[config.mk]
export PLATFORM = asap7
export DESIGN_NAME = chrono_ctrl
export DESIGN_NICKNAME = d
export VERILOG_FILES = /design/src/rtl/chrono_ctrl_pkg.sv /design/src/rtl/chrono_ctrl_btn_event.sv /design/src/rtl/chrono_ctrl.sv
export SDC_FILE = /design/constraint.sdc
export NUM_CORES = 1
export LEC_CHECK = 0
export ABC_AREA = 1
export BUFFER_PORTS_ARGS = -buffer_cell BUFx4_ASAP7_75t_R
export CAP_MARGIN = 20
export CORE_UTILIZATION = 58
export CORNER = BC
export DETAILED_ROUTE_END_ITERATION = 16
export PLACE_DENSITY = 0.91
export SYNTH_ARGS = -nofsm -noshare
export SYNTH_HDL_FRONTEND = slang
export SYNTH_SLANG_ARGS = --single-unit
[constraint.sdc]
# times in ps, capacitances in fF
create_clock -name clk -period 320 [get_ports clk]
set_input_delay 64 -clock clk [delete_from_list [all_inputs] [get_ports clk]]
set_output_delay 64 -clock clk [all_outputs]
set_load 0.5 [all_outputs]
[src/rtl/chrono_ctrl_pkg.sv]
// Shared definitions for the chronometer button sequencer.
// Holds the FSM state encodings and the event-priority rules used by the stopwatch top level.
package chrono_ctrl_pkg;

    localparam int STATE_W = 3;

    typedef enum logic [STATE_W-1:0] {
        ST_IDLE  = 3'd0,
        ST_ARM   = 3'd1,
        ST_RUN   = 3'd2,
        ST_PAUSE = 3'd3,
        ST_DONE  = 3'd4,
        ST_CLR   = 3'd5
    } chrono_state_e;

    // Event priority: clear > limit reached > start/stop; a lap in RUN is captured
    // alongside any transition except clear.
    function automatic logic drivesStart(chrono_state_e s);
        return (s == ST_ARM) || (s == ST_CLR);
    endfunction

endpackage

[src/rtl/chrono_ctrl_btn_event.sv]
// Button conditioning: 2-FF synchroniser followed by a rising-edge detector.
// A held button yields a single one-cycle event.
module btn_event (
    input  logic clk,
    input  logic rst_n,
    input  logic btn_i,
    output logic event_o
);

    logic sync1_q;
    logic sync2_q;
    logic prev_q;

    always_ff @(posedge clk or negedge rst_n) begin
        if (!rst_n) begin
            sync1_q <= 1'b0;
            sync2_q <= 1'b0;
            prev_q  <= 1'b0;
        end else begin
            sync1_q <= btn_i;
            sync2_q <= sync1_q;
            prev_q  <= sync2_q;
        end
    end

    assign event_o = sync2_q & ~prev_q;

endmodule

[src/rtl/chrono_ctrl.sv]
// Button-driven sequencer for the chronometer: turns start/stop, lap and clear
// buttons into chronometer start/enable controls, captures laps and stops at the limit.
module chrono_ctrl
    import chrono_ctrl_pkg::*;
#(
    parameter int LIMIT_CNT = 1000,
    parameter int TIMER_W   = $clog2(LIMIT_CNT),
    parameter int LAP_W     = 4
) (
    input  logic               clk,
    input  logic               rst_n,
    input  logic               btn_start_stop,
    input  logic               btn_lap,
    input  logic               btn_clear,
    input  logic [TIMER_W-1:0] timer,
    output logic               chrono_start,
    output logic               chrono_enable,
    output logic [TIMER_W-1:0] lap_time,
    output logic               lap_valid,
    output logic [LAP_W-1:0]   lap_count,
    output logic               running,
    output logic               done,
    output logic [STATE_W-1:0] state
);

    logic evSs;
    logic evLap;
    logic evClr;

    btn_event uSsEvent  (.clk(clk), .rst_n(rst_n), .btn_i(btn_start_stop), .event_o(evSs));
    btn_event uLapEvent (.clk(clk), .rst_n(rst_n), .btn_i(btn_lap),        .event_o(evLap));
    btn_event uClrEvent (.clk(clk), .rst_n(rst_n), .btn_i(btn_clear),      .event_o(evClr));

    chrono_state_e     state_q, state_d;
    logic              chronoStart_q;
    logic              chronoEnable_q;
    logic              running_q;
    logic              done_q;
    logic [TIMER_W-1:0] lapTime_q;
    logic              lapValid_q;
    logic [LAP_W-1:0]  lapCount_q;

    logic atLimit;
    logic lapTake;

    assign atLimit = (timer == TIMER_W'(LIMIT_CNT - 1));
    assign lapTake = evLap && !evClr && (state_q == ST_RUN);

    always_comb begin
        state_d = state_q;
        if (evClr) begin
            state_d = ST_CLR;
        end else begin
            unique case (state_q)
                ST_IDLE:  if (evSs) state_d = ST_ARM;
                ST_ARM:   state_d = ST_RUN;
                ST_RUN: begin
                    if (atLimit)   state_d = ST_DONE;
                    else if (evSs) state_d = ST_PAUSE;
                end
                ST_PAUSE: if (evSs) state_d = ST_RUN;
                ST_DONE:  state_d = ST_DONE;
                ST_CLR:   state_d = ST_IDLE;
                default:  state_d = ST_IDLE;
            endcase
        end
    end

    // Outputs are decoded from the next state so they line up with the state register.
    always_ff @(posedge clk or negedge rst_n) begin
        if (!rst_n) begin
            state_q        <= ST_IDLE;
            chronoStart_q  <= 1'b0;
            chronoEnable_q <= 1'b0;
            running_q      <= 1'b0;
            done_q         <= 1'b0;
        end else begin
            state_q        <= state_d;
            chronoStart_q  <= drivesStart(state_d);
            chronoEnable_q <= (state_d == ST_RUN);
            running_q      <= (state_d == ST_RUN);
            done_q         <= (state_d == ST_DONE);
        end
    end

    always_ff @(posedge clk or negedge rst_n) begin
        if (!rst_n) begin
            lapTime_q  <= '0;
            lapValid_q <= 1'b0;
            lapCount_q <= '0;
        end else if (state_d == ST_CLR) begin
            lapTime_q  <= '0;
            lapValid_q <= 1'b0;
            lapCount_q <= '0;
        end else if (lapTake) begin
            lapTime_q  <= timer;
            lapValid_q <= 1'b1;
            lapCount_q <= lapCount_q + 1'b1;
        end else begin
            lapValid_q <= 1'b0;
        end
    end

    assign chrono_start  = chronoStart_q;
    assign chrono_enable = chronoEnable_q;
    assign running       = running_q;
    assign done          = done_q;
    assign lap_time      = lapTime_q;
    assign lap_valid     = lapValid_q;
    assign lap_count     = lapCount_q;
    assign state         = state_q;

endmodule

## Word-level counts from Yosys, hierarchy flattened

Index checks and enable logic that the tools add are counted.

| word-level totals | value |
|---|---|
| output and inout port bits | 22 |
| flip-flop bits (word level) | 30 |
| bits of input ports | 15 |

| operators by class | value |
|---|---|
| reduce and logical (&&, ||, !) cells | 6 |
| bitwise operators | 6 |
| equality and inequality tests | 9 |
| add/sub/neg operators | 1 |
| multiplexer cells | 12 |

Operators with widths:

| kind | count |
|---|---|
| two-way mux 10 bit | 2 |
| two-way mux 3 bit | 5 |
| case mux 3 bit (5 select lines) | 1 |
| == test 10 bit (second input constant) | 1 |
| == test 3 x 2 -> 1 bit (second input constant) | 3 |
| == test 3 bit (second input constant) | 3 |
| two-way mux 4 bit | 2 |
| == test 3 x 1 -> 1 bit (second input constant) | 2 |
| adder 4 x 1 -> 4 bit (second input constant) | 1 |
| AND 1 bit | 3 |
| logical NOT 3 bit | 1 |
| inverter 1 bit | 3 |
| logical AND 1 bit | 2 |
| two-way mux 1 bit | 2 |
| nonzero test 2 bit | 1 |
| logical NOT 1 bit | 1 |
| logical OR 1 bit | 1 |

## Longest topological paths before layout

| logic depth | value |
|---|---|
| depth after elaboration | 8 |
| mapped depth | 7 |
| depth with buffers taken out | 7 |

## Modules after synthesis

Synthesis repeated with hierarchy kept, for this count alone.

| second synthesis, totals | value |
|---|---|
| cells, all modules | 128 |
| area, all modules | 20.310 um^2 |

Modules (own cells, without submodules):

| module | seq. area each (um^2) | area an instance (um^2) | instances | cells an instance |
|---|---|---|---|---|
| chrono_ctrl | 7.961 | 15.848 | 1 | 104 |
| btn_event | 1.137 | 1.487 | 3 | 8 |

## Worst setup path before layout

OpenSTA, ideal clock, no wires.

| path | value |
|---|---|
| path type | reg2reg |
| start | register uClrEvent.sync2_q |
| end | register lapTime_q[0], in the netlist lap_time[0] |
| library setup time | 15.5 ps |
| period minus slack after synthesis | 164.4 ps |
| cell stages (with the launch flop) | 7 |
| path buffers | 0 |
| data arrival time | 148.9 ps |
| slack | 155.6 ps |
| required time | 304.5 ps |
| cells stage by stage | DFFASRHQNx1 -> INVx4 -> NAND2x2 -> AND3x4 -> AOI21x1 -> INVx6 -> OAI22x1 |

| between the ends | value |
|---|---|
| cells in the longest elaborated chain, start to end | 5 |

RTL lines:

| element | line | source |
|---|---|---|
| start: declaration | chrono_ctrl_btn_event.sv:11 | `logic sync2_q;` |
| start signal: assignment | chrono_ctrl_btn_event.sv:21 | `sync2_q <= sync1_q;` |
| AND 1 bit * | chrono_ctrl_btn_event.sv:26 | `assign event_o = sync2_q & ~prev_q;` |
| parallel branches: the longest is 4 deep, another holds two-way mux 10 bit | - |  |
| end signal: assignment | chrono_ctrl.sv:96 | `lapTime_q <= timer;` |
| end: declaration | chrono_ctrl.sv:39 | `logic [TIMER_W-1:0] lapTime_q;` |

Every way passes the cells marked *.
A chain may end at the register's enable or synchronous reset.

## Worst setup path after layout

| path | value |
|---|---|
| start | register lapCount_q[0], in the netlist lap_count[0] |
| end | output lap_count[0] |

RTL lines:

| element | line | source |
|---|---|---|
| start: declaration | chrono_ctrl.sv:41 | `logic [LAP_W-1:0] lapCount_q;` |
| start signal: assignment | chrono_ctrl.sv:98 | `lapCount_q <= lapCount_q + 1'b1;` |
| end: declaration | chrono_ctrl.sv:20 | `output logic [LAP_W-1:0] lap_count,` |

No word-level cell between the ends.

==> results.rst <==
.. list-table::
   :header-rows: 1

   * - Metric
     - Value
   * - Status
     - completed
   * - Largest clock skew in the final design
     - 2.72 ps
   * - Clk sinks
     - 30
   * - Max transition margin
     - 64.9%
   * - Slowest cell on the critical path
     - DFFASRHQNx1
   * - Placed inst area
     - 26.2 µm²
   * - Cell Count Post-Placement
     - 240
   * - Worst-case vdd ir drop
     - 8.09 mV
   * - Clock latency reported for the late side of the worst-skew pair
     - 36 ps
   * - Proportion of layout cells with a drive suffix above 1
     - 27.7%
   * - Internal
     - 0.256 mW
   * - Buffers plus inverters on the worst setup path
     - 2
   * - Worst endpoint required time
     - 256 ps
   * - Net switching component of the power
     - 0.125 mW
   * - Share of total power in combinational logic
     - 33.6%
   * - Number of flip-flops and latches in the synthesized netlist
     - 30
   * - Finished Layout Cells
     - 248
   * - Synth top area cells
     - DFFASRHQNx1 (56%), INVx1 (8.4%), OAI22x1 (7.2%), NAND2x1 (5.6%), AOI21x1 (3.5%)
   * - Vias per Instance
     - 5.41
   * - Share of Yosys cell area claimed by the top area cell type
     - 56.3%
   * - Reg power frac
     - 38.7%
   * - Via count
     - 1342
   * - TritonCTS clock tree
     - built
   * - Mapped Area
     - 20.2 µm²
   * - Total iterations of the first detailed-routing run
     - 2
   * - Number of buffers added to fix hold violations after cts
     - 0
   * - Power density normalized to cell area
     - 14100 nW/µm²
   * - Total Wirelength
     - 328 µm
   * - Class of the most critical hold timing path
     - primary input to register
   * - Chip width
     - 7.90 µm
   * - First-pass GRT wire length
     - 564 µm
   * - Die height
     - 7.90 µm
   * - Final HPWL DP
     - 267 µm
   * - Most frequent cells in the layout
     - INVx1 (39), BUFx4 (36), DFFASRHQNx1 (30), TIEHIx1 (30), NAND2x1 (13)
   * - Area growth syn-to-layout
     - 33.9%
   * - Pins over their slew limit
     - 0
   * - Setup repair after global routing missed its margin
     - false
   * - Number of different library cells in the post-synthesis netlist
     - 25
   * - Via count of the first global-routing pass
     - 1312
   * - Initial Utilization
     - 61.1%
   * - Total count of hold-check failures in the final report
     - 0
   * - Category of the worst setup path capture point
     - output port
   * - Most common cell after layout, fill and taps aside
     - INVx1
   * - Setup Buffers After CTS
     - 0
   * - Count of cells resized by post-cts repair
     - 0
   * - Lkg Pwr
     - 11.9 nW
   * - Relative contribution of the clock network to total power
     - 27.7%
   * - Slack of the worst reg-to-reg path
     - 134 ps
   * - Dominant delay contributor by cell family on the critical path
     - flip-flops
   * - Post-synthesis share of cell area spent on full adders, half adders and majority gates
     - 0%
   * - Dominant combinational cell family by area after synthesis
     - compound AO/OA/AOI/OAI gates
   * - Remaining global-route overflow
     - 0
   * - Area fraction in compound gates after synthesis
     - 16.4%
   * - Largest net degree at the start of global routing
     - 31
   * - Synthesized-area fraction occupied by and/or/nand/nor cells
     - 15.5%
   * - R2R Path Start
     - uClrEvent.sync2_q
   * - XOR/XNOR share of the synthesized area
     - 0.794%
   * - Critical path peak fanout
     - 6
   * - Worst endpoint data arrival time
     - 137 ps
   * - Maximum clock frequency
     - 4980 MHz
   * - DIE AREA
     - 62.4 µm²
   * - Total stage count of the critical path
     - 2
   * - Avg WL per Cell
     - 1.32 µm
   * - Setup crit end
     - lap_count[0]
   * - CTS Root Cell
     - BUFx2
   * - Max Root-Sink Buffers
     - 2
   * - Inserted Clock Buffers
     - 5
   * - Slew of the pin with the lowest slew margin
     - 112 ps
   * - Critical-path cell list
     - INVx1, BUFx4
   * - Number of DRC violations after detailed routing
     - 0
   * - Cells after synthesis
     - 135
   * - Gr usage total
     - 7.32%
   * - Number of setup violations in the final report
     - 0
   * - Crit Path Class
     - register to output port
   * - Clock input transition at the sequential cells of the worst setup and hold paths
     - 20 ps
   * - Largest stage delay on the critical path
     - 61 ps
   * - Placer congestion estimate
     - 0.498
   * - Reg2Reg Depth
     - 6
   * - Fill count
     - 154
   * - Total number of placement rows
     - 21
   * - Layout Cell Area excl Fill
     - 27.1 µm²
   * - Total of buffers placed on input and output ports
     - 36
   * - Category of the worst setup path launch point
     - register
   * - Level count of the clock H-tree
     - 2
   * - Switch share
     - 32.8%
   * - Mean cell area of the mapped netlist
     - 0.150 µm²
   * - Final layout net count
     - 220
   * - Setup TNS
     - 0 ps
   * - Worst setup startpoint
     - lap_count[0]
   * - Inserted Diodes
     - 0
   * - Largest area contributor in the netlist
     - DFFASRHQNx1
   * - Area of the core
     - 33.1 µm²
   * - Shortest period the worst path allows
     - 201 ps
   * - Post-route antenna net violation count
     - 0
   * - Max_cap viols
     - 0
   * - Final cycle utilization of the critical path
     - 62.8%
   * - First-iteration detailed-routing DRC count
     - 22
   * - Share of the yosys chip area belonging to registers
     - 56.3%
   * - R2R Path End
     - lap_count[0]
   * - I/O pin count
     - 37
   * - Count of synthesis-stage warnings from yosys
     - 1
## power by group through the flow
stage | clock network (mW) | registers (mW) | logic (mW)
2_1_floorplan | 0 | 0.148 | 0.0786
3_5_place_dp | 0 | 0.151 | 0.129
4_1_cts | 0.107 | 0.148 | 0.129
6_report | 0.106 | 0.147 | 0.128
3_3_place_gp | 0 | 0.150 | 0.126
5_1_grt | 0.111 | 0.149 | 0.135
## layout make-up
type	count	area, µm²	area share [%]
repair buffers	36	3.67	13.6
multi-input cells	59	6.60	24.4
clock buffers	8	0.846	3.12
well taps	42	1.22	4.53
tie cells	30	1.31	4.85
flip-flops and latches	30	11.4	42.0
inverters	43	2.03	7.49
## layer usage
| layer | wire [µm] | track usage [%] |
|---|---|---|
| M4 | 40 | 4.13 |
| M2 | 100 | 14.0 |
| M7 | 0 | 0 |
| M6 | 0 | 0 |
| M5 | 22 | 3.21 |
| M3 | 164 | 14.9 |
## synth_stat cells
cell type / number
NOR2x1: 6
AND2x2: 4
AND3x4: 1
OA21x2: 1
AOI21x1: 6
INVx1: 39
BUFx2: 1
INVx6: 1
OR3x1: 1
BUFx3: 1
TIEHIx1: 1
AOI22x1: 1
DFFASRHQNx1: 30
AO21x1: 5
NAND2x1: 13
NOR3x1: 1
NAND3x1: 2
AND3x2: 1
NAND2x2: 1
XNOR2x2: 1
INVx2: 2
INVx4: 1
OAI22x1: 10
OR4x1: 1
OAI21x1: 4
## flip-flops by register name, indices dropped and copies added (netlist names)
name	count
chrono_start	1
done	1
lap_count	4
lap_time	10
lap_valid	1
running	1
state	3
uClrEvent.prev_q	1
uClrEvent.sync1_q	1
uClrEvent.sync2_q	1
uLapEvent.prev_q	1
uLapEvent.sync1_q	1
uLapEvent.sync2_q	1
uSsEvent.prev_q	1
uSsEvent.sync1_q	1
uSsEvent.sync2_q	1
## how the worst min path moves through the flow
stage	slack, ps	end	cells after the start	startpoint
2_1_floorplan	31	uClrEvent.sync2_q	1	uClrEvent.sync1_q
3_3_place_gp	31	uClrEvent.sync2_q	1	uClrEvent.sync1_q
3_5_place_dp	31	uSsEvent.sync2_q	1	uSsEvent.sync1_q
4_1_cts	28	uLapEvent.sync1_q	1	btn_lap
5_1_grt	26	uLapEvent.sync1_q	1	btn_lap
6_report	29	uLapEvent.sync1_q	1	btn_lap
## cells by family after synthesis
kind of cell,Yosys count
AOI/OAI and AO/OA,27
DFF,30
buffers and inverters,45
xor gates and xnor gates,1
other,1
and+or+nand+nor,31
## stage by stage
stage	hold WS [ps]	total power [mW]	setup slack [ps]	util [%]
after CTS	28.4	0.383	119	81.8
after floorplan	30.8	0.227	156	-
after global placement	31.0	0.276	137	79.3
final	29.4	0.381	119	81.8
after detailed placement	31.4	0.279	136	79.3
after global routing	26.4	0.394	115	81.8
Power figures use the tool's default switching activity.
